### src/rtl/lsq_fwd_profiler_pkg.sv
// Shared definitions for the store-to-load forwarding profiler.
// Contents:
//   - Default entry counts and the counter width.
//   - lsq_fwd_cnt_e: counter index enum, 3 bits.
//   - Store and load byte-mask helpers, shared with the forwarding logic.
package lsq_fwd_profiler_pkg;

  localparam int unsigned DefStEntries = 8;
  localparam int unsigned DefLdEntries = 8;
  localparam int unsigned DefCntW      = 32;
  // Indices 0..5 are backed by real counters; 6 and 7 read as zero.
  localparam int unsigned NumCnt       = 6;

  typedef enum logic [2:0] {
    CntCycles       = 3'd0,
    CntBothNonempty = 3'd1,
    CntCycFull      = 3'd2,
    CntFullLoads    = 3'd3,
    CntPartLoads    = 3'd4,
    CntMaxFull      = 3'd5,
    CntRsvd6        = 3'd6,
    CntRsvd7        = 3'd7
  } lsq_fwd_cnt_e;

  // Bytes written by a store. Unknown funct3 yields an empty mask, so it never matches.
  function automatic logic [3:0] st_byte_mask(input logic [2:0] funct3, input logic [1:0] a);
    logic [3:0] m;
    case (funct3)
      3'b000:  m = 4'b0001 << a;
      3'b001:  m = 4'b0011 << a;
      3'b010:  m = 4'b1111;
      default: m = 4'b0000;
    endcase
    return m;
  endfunction

  // Bytes read by a load. Signed and unsigned variants share a mask; the rest read a word.
  function automatic logic [3:0] ld_byte_mask(input logic [2:0] funct3, input logic [1:0] a);
    logic [3:0] m;
    case (funct3)
      3'b000, 3'b100: m = 4'b0001 << a;
      3'b001, 3'b101: m = 4'b0011 << a;
      default:        m = 4'b1111;
    endcase
    return m;
  endfunction

endpackage

### src/rtl/lsq_fwd_profiler_if.sv
// Observation and counter-read bundle for lsq_fwd_profiler.
// Signals:
//   - en, clr: sample enable and synchronous clear.
//   - st_*: store-queue entries. ld_*: load-RS entries.
//   - rd_req/rd_sel: counter read request. rd_valid/rd_data: one-cycle response.
// Modports: master drives the observation and request side; slave is the profiler.
interface lsq_fwd_profiler_if #(
  parameter int unsigned ST_ENTRIES = 8,
  parameter int unsigned LD_ENTRIES = 8,
  parameter int unsigned CNT_W      = 32
) ();

  logic                        en;
  logic                        clr;
  logic [ST_ENTRIES-1:0]       st_valid;
  logic [ST_ENTRIES-1:0]       st_addr_valid;
  logic [ST_ENTRIES-1:0][31:0] st_addr;
  logic [ST_ENTRIES-1:0][2:0]  st_funct3;
  logic [LD_ENTRIES-1:0]       ld_valid;
  logic [LD_ENTRIES-1:0]       ld_addr_valid;
  logic [LD_ENTRIES-1:0][31:0] ld_addr;
  logic [LD_ENTRIES-1:0][2:0]  ld_funct3;
  logic                        rd_req;
  logic [2:0]                  rd_sel;
  logic                        rd_valid;
  logic [CNT_W-1:0]            rd_data;

  modport master (
    output en, clr, st_valid, st_addr_valid, st_addr, st_funct3,
    output ld_valid, ld_addr_valid, ld_addr, ld_funct3, rd_req, rd_sel,
    input  rd_valid, rd_data
  );

  modport slave (
    input  en, clr, st_valid, st_addr_valid, st_addr, st_funct3,
    input  ld_valid, ld_addr_valid, ld_addr, ld_funct3, rd_req, rd_sel,
    output rd_valid, rd_data
  );

endinterface

### src/rtl/lsq_fwd_pair.sv
// Classifies one store/load pair as a full or partial forwarding opportunity.
// Ports:
//   - st_*: one store entry (valid, address resolved, byte address, funct3).
//   - ld_*: one load entry, same fields.
//   - full: the store covers every byte the load reads.
//   - partial: the byte sets overlap but the store does not cover the whole load.
module lsq_fwd_pair
  import lsq_fwd_profiler_pkg::*;
(
  input  logic        st_valid,
  input  logic        st_addr_valid,
  input  logic [31:0] st_addr,
  input  logic [2:0]  st_funct3,
  input  logic        ld_valid,
  input  logic        ld_addr_valid,
  input  logic [31:0] ld_addr,
  input  logic [2:0]  ld_funct3,
  output logic        full,
  output logic        partial
);

  logic       same_word;
  logic [3:0] st_mask;
  logic [3:0] ld_mask;
  logic [3:0] overlap;

  always_comb begin
    same_word = st_valid && st_addr_valid && ld_valid && ld_addr_valid &&
                (st_addr[31:2] == ld_addr[31:2]);
    st_mask   = st_byte_mask(st_funct3, st_addr[1:0]);
    ld_mask   = ld_byte_mask(ld_funct3, ld_addr[1:0]);
    overlap   = st_mask & ld_mask;
    // Load masks are never empty, so an empty store mask cannot satisfy the full test.
    full      = same_word && (overlap == ld_mask);
    partial   = same_word && (overlap != 4'b0000) && (overlap != ld_mask);
  end

endmodule

### src/rtl/lsq_fwd_profiler.sv
// Store-to-load forwarding performance monitor.
// Ports:
//   - clk, rst: clock; synchronous active-high reset.
//   - bus (slave): observation of store/load entries, en/clr, and the counter read port.
// Pipeline:
//   - Stage 0: pair grid plus per-load classification, combinational.
//   - Stage 1: registered popcounts.
//   - Stage 2: saturating counters.
// A read returns the registered counter value one cycle after rd_req.
module lsq_fwd_profiler
  import lsq_fwd_profiler_pkg::*;
#(
  parameter int unsigned ST_ENTRIES = DefStEntries,
  parameter int unsigned LD_ENTRIES = DefLdEntries,
  parameter int unsigned CNT_W      = DefCntW
) (
  input logic                clk,
  input logic                rst,
  lsq_fwd_profiler_if.slave  bus
);

  localparam int unsigned NfW  = $clog2(LD_ENTRIES + 1);
  localparam int unsigned AddW = ((CNT_W > NfW) ? CNT_W : NfW) + 1;
  localparam logic [CNT_W-1:0] CntMax = '1;

  // Stage 0: pair grid, indexed [load][store].
  logic [LD_ENTRIES-1:0][ST_ENTRIES-1:0] pair_full;
  logic [LD_ENTRIES-1:0][ST_ENTRIES-1:0] pair_part;
  logic [LD_ENTRIES-1:0]                 ld_full;
  logic [LD_ENTRIES-1:0]                 ld_part;

  for (genvar gj = 0; gj < LD_ENTRIES; gj++) begin : g_ld
    for (genvar gi = 0; gi < ST_ENTRIES; gi++) begin : g_st
      lsq_fwd_pair u_pair (
        .st_valid      (bus.st_valid[gi]),
        .st_addr_valid (bus.st_addr_valid[gi]),
        .st_addr       (bus.st_addr[gi]),
        .st_funct3     (bus.st_funct3[gi]),
        .ld_valid      (bus.ld_valid[gj]),
        .ld_addr_valid (bus.ld_addr_valid[gj]),
        .ld_addr       (bus.ld_addr[gj]),
        .ld_funct3     (bus.ld_funct3[gj]),
        .full          (pair_full[gj][gi]),
        .partial       (pair_part[gj][gi])
      );
    end
    // A full match anywhere wins, so each load lands in at most one class.
    assign ld_full[gj] = |pair_full[gj];
    assign ld_part[gj] = !ld_full[gj] && (|pair_part[gj]);
  end

  function automatic logic [NfW-1:0] popcnt(input logic [LD_ENTRIES-1:0] v);
    logic [NfW-1:0] c;
    c = '0;
    for (int k = 0; k < LD_ENTRIES; k++) begin
      c = c + NfW'(v[k]);
    end
    return c;
  endfunction

  function automatic logic [CNT_W-1:0] sat_add(input logic [CNT_W-1:0] a,
                                               input logic [NfW-1:0]   b);
    logic [AddW-1:0] s;
    s = AddW'(a) + AddW'(b);
    return (s > AddW'(CntMax)) ? CntMax : s[CNT_W-1:0];
  endfunction

  logic [NfW-1:0] nfull_s0;
  logic [NfW-1:0] npart_s0;
  logic           both_s0;

  always_comb begin
    nfull_s0 = popcnt(ld_full);
    npart_s0 = popcnt(ld_part);
    both_s0  = (|bus.st_valid) && (|bus.ld_valid);
  end

  // Stage 1.
  logic           s1_vld_q;
  logic [NfW-1:0] s1_nfull_q;
  logic [NfW-1:0] s1_npart_q;
  logic           s1_both_q;

  always_ff @(posedge clk) begin
    if (rst) begin
      s1_vld_q   <= 1'b0;
      s1_nfull_q <= '0;
      s1_npart_q <= '0;
      s1_both_q  <= 1'b0;
    end else begin
      s1_vld_q   <= bus.en && !bus.clr;
      s1_nfull_q <= nfull_s0;
      s1_npart_q <= npart_s0;
      s1_both_q  <= both_s0;
    end
  end

  // Stage 2: counters.
  logic [CNT_W-1:0] cnt_q [NumCnt];
  logic [CNT_W-1:0] cnt_d [NumCnt];
  logic [CNT_W-1:0] nfull_ext;

  always_comb begin
    nfull_ext = sat_add('0, s1_nfull_q);
    for (int k = 0; k < NumCnt; k++) begin
      cnt_d[k] = cnt_q[k];
    end
    if (bus.clr) begin
      for (int k = 0; k < NumCnt; k++) begin
        cnt_d[k] = '0;
      end
    end else if (s1_vld_q) begin
      cnt_d[CntCycles]       = sat_add(cnt_q[CntCycles], NfW'(1));
      cnt_d[CntBothNonempty] = sat_add(cnt_q[CntBothNonempty], NfW'(s1_both_q));
      cnt_d[CntCycFull]      = sat_add(cnt_q[CntCycFull], NfW'(s1_nfull_q != '0));
      cnt_d[CntFullLoads]    = sat_add(cnt_q[CntFullLoads], s1_nfull_q);
      cnt_d[CntPartLoads]    = sat_add(cnt_q[CntPartLoads], s1_npart_q);
      if (nfull_ext > cnt_q[CntMaxFull]) begin
        cnt_d[CntMaxFull] = nfull_ext;
      end
    end
  end

  always_ff @(posedge clk) begin
    if (rst) begin
      for (int k = 0; k < NumCnt; k++) begin
        cnt_q[k] <= '0;
      end
    end else begin
      for (int k = 0; k < NumCnt; k++) begin
        cnt_q[k] <= cnt_d[k];
      end
    end
  end

  // Read port samples the registered counters, so a same-cycle clr returns the old value.
  logic [CNT_W-1:0] rd_data_d;
  logic             rd_valid_q;
  logic [CNT_W-1:0] rd_data_q;

  always_comb begin
    rd_data_d = '0;
    unique case (lsq_fwd_cnt_e'(bus.rd_sel))
      CntCycles:       rd_data_d = cnt_q[CntCycles];
      CntBothNonempty: rd_data_d = cnt_q[CntBothNonempty];
      CntCycFull:      rd_data_d = cnt_q[CntCycFull];
      CntFullLoads:    rd_data_d = cnt_q[CntFullLoads];
      CntPartLoads:    rd_data_d = cnt_q[CntPartLoads];
      CntMaxFull:      rd_data_d = cnt_q[CntMaxFull];
      CntRsvd6:        rd_data_d = '0;
      CntRsvd7:        rd_data_d = '0;
      default:         rd_data_d = '0;
    endcase
  end

  always_ff @(posedge clk) begin
    if (rst) begin
      rd_valid_q <= 1'b0;
      rd_data_q  <= '0;
    end else begin
      rd_valid_q <= bus.rd_req;
      if (bus.rd_req) begin
        rd_data_q <= rd_data_d;
      end
    end
  end

  assign bus.rd_valid = rd_valid_q;
  assign bus.rd_data  = rd_data_q;

endmodule

### src/flat_wrapper.sv
// flat-port wrapper written by rule: the top's interface ports become plain ports
module lsq_fwd_profiler_flat import lsq_fwd_profiler_pkg::*;
#(
  parameter int unsigned ST_ENTRIES = DefStEntries,
  parameter int unsigned LD_ENTRIES = DefLdEntries,
  parameter int unsigned CNT_W      = DefCntW
)
  (clk, rst, bus_en, bus_clr, bus_st_valid, bus_st_addr_valid, bus_st_addr, bus_st_funct3, bus_ld_valid, bus_ld_addr_valid, bus_ld_addr, bus_ld_funct3, bus_rd_req, bus_rd_sel, bus_rd_valid, bus_rd_data);
  lsq_fwd_profiler_if #(.ST_ENTRIES(ST_ENTRIES), .LD_ENTRIES(LD_ENTRIES), .CNT_W(CNT_W)) bus_i ();
  input logic clk;
  input logic rst;
  input wire logic [$bits(bus_i.en)-1:0] bus_en;
  input wire logic [$bits(bus_i.clr)-1:0] bus_clr;
  input wire logic [$bits(bus_i.st_valid)-1:0] bus_st_valid;
  input wire logic [$bits(bus_i.st_addr_valid)-1:0] bus_st_addr_valid;
  input wire logic [$bits(bus_i.st_addr)-1:0] bus_st_addr;
  input wire logic [$bits(bus_i.st_funct3)-1:0] bus_st_funct3;
  input wire logic [$bits(bus_i.ld_valid)-1:0] bus_ld_valid;
  input wire logic [$bits(bus_i.ld_addr_valid)-1:0] bus_ld_addr_valid;
  input wire logic [$bits(bus_i.ld_addr)-1:0] bus_ld_addr;
  input wire logic [$bits(bus_i.ld_funct3)-1:0] bus_ld_funct3;
  input wire logic [$bits(bus_i.rd_req)-1:0] bus_rd_req;
  input wire logic [$bits(bus_i.rd_sel)-1:0] bus_rd_sel;
  output wire logic [$bits(bus_i.rd_valid)-1:0] bus_rd_valid;
  output wire logic [$bits(bus_i.rd_data)-1:0] bus_rd_data;
  assign bus_i.en = bus_en;
  assign bus_i.clr = bus_clr;
  assign bus_i.st_valid = bus_st_valid;
  assign bus_i.st_addr_valid = bus_st_addr_valid;
  assign bus_i.st_addr = bus_st_addr;
  assign bus_i.st_funct3 = bus_st_funct3;
  assign bus_i.ld_valid = bus_ld_valid;
  assign bus_i.ld_addr_valid = bus_ld_addr_valid;
  assign bus_i.ld_addr = bus_ld_addr;
  assign bus_i.ld_funct3 = bus_ld_funct3;
  assign bus_i.rd_req = bus_rd_req;
  assign bus_i.rd_sel = bus_rd_sel;
  assign bus_rd_valid = bus_i.rd_valid;
  assign bus_rd_data = bus_i.rd_data;
  lsq_fwd_profiler #(.ST_ENTRIES(ST_ENTRIES), .LD_ENTRIES(LD_ENTRIES), .CNT_W(CNT_W)) u_core (.clk(clk), .rst(rst), .bus(bus_i));
endmodule
### config.mk
export PLATFORM = ihp-sg13g2
export DESIGN_NAME = lsq_fwd_profiler_flat
export DESIGN_NICKNAME = d
export VERILOG_FILES = /design/src/rtl/lsq_fwd_profiler_pkg.sv /design/src/rtl/lsq_fwd_profiler_if.sv /design/src/rtl/lsq_fwd_pair.sv /design/src/rtl/lsq_fwd_profiler.sv /design/src/flat_wrapper.sv
export SDC_FILE = /design/constraint.sdc
export NUM_CORES = 2
export LEC_CHECK = 0
export ABC_AREA = 1
export ABC_CLOCK_PERIOD_IN_PS = 2950
export BUFFER_PORTS_ARGS = -buffer_cell sg13g2_buf_2
export CAP_MARGIN = 15
export CORE_ASPECT_RATIO = 0.75
export CORE_MARGIN = 17
export CORE_UTILIZATION = 35
export DETAILED_ROUTE_END_ITERATION = 7
export GPL_TIMING_DRIVEN = 0
export PLACE_DENSITY_LB_ADDON = 0.15
export SYNTH_ARGS = -nofsm -noshare
export SYNTH_HDL_FRONTEND = slang
export SYNTH_HIERARCHICAL = 1
export SYNTH_SLANG_ARGS = --single-unit
### constraint.sdc
create_clock -name clk -period 2.95 [get_ports clk]
set_input_delay 0.295 -clock clk [delete_from_list [all_inputs] [get_ports clk]]
set_output_delay 0.295 -clock clk [all_outputs]
set_load 0.02 [all_outputs]
Word level (Yosys, flattened, before mapping). Memory sizes are Yosys's and may differ from the RTL's. Index checks and enable logic that the tools add are counted.

Add/sub/neg operators: 19. $mul: 0. Div/mod/pow operators: 0. Order comparisons: 7. Eq/ne operators: 242. Shift-type cells: 32. Multiplexer cells: 35. Bitwise logic cells: 70. Reductions and logical operators: 530.

Operators with widths (number): == test 30 bit (64); 2-to-1 mux 32 bit (13); logical AND 1 bit (402); 2-to-1 mux 192 bit (2); nonzero test 4 bit (65); bitwise AND 4 bit (64); == test 4 bit (64); != test 4 bit (64); case mux 32 bit (7 select lines) (1); greater-than comparator 33 x 32 -> 1 bit, second input constant (5); OR reduction 8 bit (18); case mux 4 bit (3 select lines) (8); adder 32 x 1 -> 33 bit (2); adder 32 x 4 -> 33 bit (2); case mux 4 bit (2 select lines) (8); << shifter 1 x 2 -> 4 bit, first input constant (16); << shifter 2 x 2 -> 4 bit, first input constant (16); == test 3 bit, second input constant (20); == test 3 x 1 -> 1 bit, second input constant (17); zero test 3 bit (17); adder 4 x 1 -> 4 bit (12); OR reduction 2 bit (17); adder 32 x 1 -> 33 bit, second input constant (1); greater-than comparator 32 bit (1); other kinds (10) (36).

Bits in registers: 43. Bits in latches: 0. Memory bits (writable): 192. Memory bits (read-only): 0. Input port bits: 600. Logic and storage cells: 942. Memories kept: 1.

Memory list: u_core.cnt_q (words 6, width 32, read ports 6, clocked after Yosys merged registers in 0, wr ports 6, RTL line lsq_fwd_profiler.sv:99) `logic [CNT_W-1:0] cnt_q [NumCnt];`.

Depth between registers and ports, before layout.
Depth in word-level cells: 16. Gate-level depth with buffers: 25.

Cells and area by module. Netlist, hierarchy kept.

By module, submodules not included: lsq_fwd_pair (times used 64, cells each 154, area each 1319.0 µm², sequential area each 0.0 µm²); lsq_fwd_profiler (times used 1, cells each 1475, area each 21994.1 µm², sequential area each 10140.7 µm²).

Least setup slack after synthesis. OpenSTA, ideal clock, no wires.

Path type: flip-flop to flip-flop. From: reg u_core.s1_nfull_q[1]. To: mem u_core.cnt_q[3][10]. Arrival time: 2.409 ns. Setup slack: 0.413 ns. Stages on the path, launching flop included: 24. Cells stage by stage: dfrbpq_1 -> xor2_1 -> nand2b_2 -> o21ai_1 -> nand2_2 -> nand3_1 -> nand4_1 -> nor3_2 -> nand4_1 -> nor2_2 -> nand2_2 -> nor2_2 -> nand3_1 -> nor2_2 -> nand3_1 -> nor2_2 -> nand2_2 -> nor3_2 -> nand2_2 -> inv_4 -> nand2_2 -> buf_8 -> buf_16 -> a21oi_2.

RTL lines: start, declared (RTL line lsq_fwd_profiler.sv:80) `logic [NfW-1:0] s1_nfull_q;`; start signal, assigned (RTL line lsq_fwd_profiler.sv:92) `s1_nfull_q <= nfull_s0;`; end, declared (RTL line lsq_fwd_profiler.sv:99).

==> impl_metrics.sql <==
INSERT INTO impl_metrics (metric_group, metric, value, unit) VALUES
('place', 'post-place-cells', '12900', ''),
('final_layout', 'layout.cells.non_filler', '13200', ''),
('drt', 'metal4WireLength', '44700', 'µm'),
('yosys', 'post_synth_main_area_contributors', 'nand2_1 20%, xor2_1 12%, nor2_1 11%', ''),
('power_and_ir_drop', 'max-vdd-ir-drop', '6.41', 'mV'),
('timing', 'max_freq', '325', 'MHz'),
('final_layout', 'final-seq-area', '10200', 'µm²'),
('global_route', 'gr-total-overflow', '0', ''),
('timing', 'slew_limit_headroom', '82.5', '%'),
('timing', 'fin_tns_setup', '-0.589', 'ns'),
('drt', 'route.antenna.remaining_nets', '0', ''),
('timing', 'final-hold-violation-count', '0', ''),
('critical_path', 'worstSetupPathType', 'in -> reg', ''),
('timing', 'worstMarginPinSlew', '0.438', 'ns'),
('critical_path', 'cpLargestDelayFamily', 'simple AND/OR/NAND/NOR gates', ''),
('yosys', 'cell_taking_the_most_area_after_synthesis', 'nand2_1', ''),
('clocking', 'cts-buffers-inserted', '31', ''),
('critical_path', 'critical_path_peak_fanout', '8', ''),
('yosys', 'dominantRegCellSynth', 'dfrbpq_1', ''),
('yosys', 'post_synth_most_frequent_cells', '2,920 x nand2_1, 1,594 x nor2_1, 1,258 x inv_1', ''),
('clocking', 'htreeDepth', '2', ''),
('power_and_ir_drop', 'static-leakage-power', '11200', 'nW'),
('drt', 'num_vias', '77800', ''),
('timing', 'layout_worst_path_cycle_share', '104', '%'),
('clocking', 'cts-root-buf', 'buf_16', ''),
('critical_path', 'critPathBufInv', '8', ''),
('power_and_ir_drop', 'power-per-cell-area', '95.6', 'nW/µm²'),
('drt', 'avgRoutedWirePerCell', '35.0', 'µm'),
('critical_path', 'crit_path_max_incr_delay', '0.19', 'ns'),
('drt', 'detail_route.iter0.violations', '6782', ''),
('final_layout', 'share_of_cells_above_drive_strength_1', '22.4', '%'),
('timing', 'report.final.setup_viol', '7', ''),
('floorplan', 'nWellTaps', '0', ''),
('place', 'post_dp_cell_area', '119000', 'µm²'),
('job', 'timing.max_cap.violations', '0', ''),
('yosys', 'ys.warnings.count', '68', ''),
('floorplan', 'die_w', '671', 'µm'),
('critical_path', 'cp.required', '3.07', 'ns'),
('global_route', 'gr-usage-all-layers', '16.5', '%'),
('drt', 'routedLengthmetal2', '188000', 'µm'),
('global_route', 'grt_antenna_before_repair', '36', ''),
('clocking', 'tritoncts', 'built', ''),
('status', 'violations', 'negative setup slack', ''),
('drt', 'routed_wirelength', '464000', 'µm'),
('clocking', 'cts.path.max_buffers', '3', ''),
('power_and_ir_drop', 'total_power', '12.3', 'mW'),
('timing', 'rsz0062_at_grt', 'true', ''),
('worst_hold_path', 'min_path_type', 'in -> reg', ''),
('final_layout', 'num-nets-final', '13800', ''),
('place', 'placement.setup.worst_slack', '-1.57', 'ns'),
('drt', 'drc', '0', ''),
('place', 'port-buffer-count', '623', ''),
('final_layout', 'footprint_of_the_multi_input_gates', '83600', 'µm²'),
('floorplan', 'die_area', '343000', 'µm²'),
('floorplan', 'fp.dieH', '512', 'µm'),
('timing', 'slew_viol_final', '0', ''),
('status', 'run_status', 'complete, but fails checks', ''),
('final_layout', 'layout.core_utilization', '43.0', '%'),
('critical_path', 'timing.critical_path.to_type', 'flop', ''),
('final_layout', 'final_design_area_no_fill', '129000', 'µm²'),
('yosys', 'synth_cell_type_count', '38', ''),
('final_layout', 'areaGrowthSynthToFinish', '21.3', '%'),
('clocking', 'cts_hold_repair.buffers', '0', ''),
('timing', 'fin_hold_ws', '0.197', 'ns'),
('yosys', 'avgSynthCellArea', '9.39', 'µm²'),
('drt', 'wl_metal3', '224000', 'µm'),
('critical_path', 'critPathArrivalTime', '3.19', 'ns'),
('timing', 'final_critical_path_setup_slack', '-0.123', 'ns'),
('floorplan', 'num_rows', '125', ''),
('yosys', 'synth_area', '106000', 'µm²'),
('yosys', 'netlist_instances', '11300', '');
==> logic make-up after synthesis <==
family          share of synthesized area (%)
flops                                    9.53
buf+inv                                  12.8
simple gates                             54.0
xor+xnor                                 15.4
other cells                           0.00682
compound gates                           8.19
==> placed cells by master (no fill, tap or decap), types with 197 or more instances in the layout <==
cell type	count
inv_1	1258
xor2_1	851
inv_2	641
nor2_1	1513
nor2_2	414
buf_2	644
a21oi_1	493
nand2_2	510
nand3_1	372
tiehi	207
xnor2_1	277
nand2_1	2810
o21ai_1	206
nand2b_1	984
dfrbpq_1	197
buf_1	736
==> registers in the layout (all words and copies together) (netlist names) <==
| signal | flops |
|---|---|
| u_core/cnt_q | 164 |
| u_core/s1_npart_q | 4 |
| u_core/bus.rd_valid | 1 |
| u_core/s1_nfull_q | 4 |
| u_core/bus.rd_data | 32 |
| u_core/s1_vld_q | 1 |
| u_core/s1_both_q | 1 |
==> layout make-up <==
type / instances / share of cell area, %
Inverter: 2027 / 9.99
Sequential cell: 207 / 7.87
Antenna cell: 8 / 0.0337
Buffer: 85 / 0.632
Timing Repair Buffer: 1659 / 14.4
Clock inverter: 1 / 0.00422
Clock buffer: 33 / 1.16
Tie cell: 207 / 1.16
Multi-Input combinational cell: 9011 / 64.8
==> metal layers <==
layer	vias up	GRT usage [%]	share of wire [%]
Metal1	37700	-	-
Metal2	35200	33.8	41
Metal3	4675	29.5	48
Metal4	286	2.62	9.6
Metal5	-	0.503	1.4
==> final timing paths <==
| kind | start | endpoint | slack (ns) | cells past startpoint |
|---|---|---|---|---|
| max | bus_ld_addr[63] | u_core/s1_npart_q[2]$_SDFF_PP0_ | -0.12 | 29 |
| min | bus_en | u_core/s1_vld_q$_SDFF_PP0_ | 0.20 | 2 |
| max reg2reg | u_core/s1_both_q$_SDFF_PP0_ | u_core/cnt_q[1][19]$_SDFFE_PP0P_ | 0.01 | 32 |
| min reg2reg | u_core/bus.rd_data[5]$_SDFFE_PP0P_ | u_core/bus.rd_data[5]$_SDFFE_PP0P_ | 0.31 | 2 |
==> power by group <==
group	internal [mW]	switching [mW]
clock network	1.63	0.887
registers	3.83	0.0148
logic	2.33	3.64
==> worst reg2reg max path, delay by kind of cell, from the launching register on <==
family	cells	stage delay [ns]
AND/OR/NAND/NOR	15	1.38
buffers and inverters	16	1.21
flip-flops	1	0.21
AO/OA/AOI/OAI	1	0.05
==> what timing repair did <==
action | 4_1_cts | 5_1_grt
setup buffers | 204 | 135
pin swaps | 109 | 166
gates resized for setup | 861 | 300
endpoints found under the setup margin | 88 | 102
gates cloned | 0 | 0
Note: power is estimated with default switching activity, not from simulation.
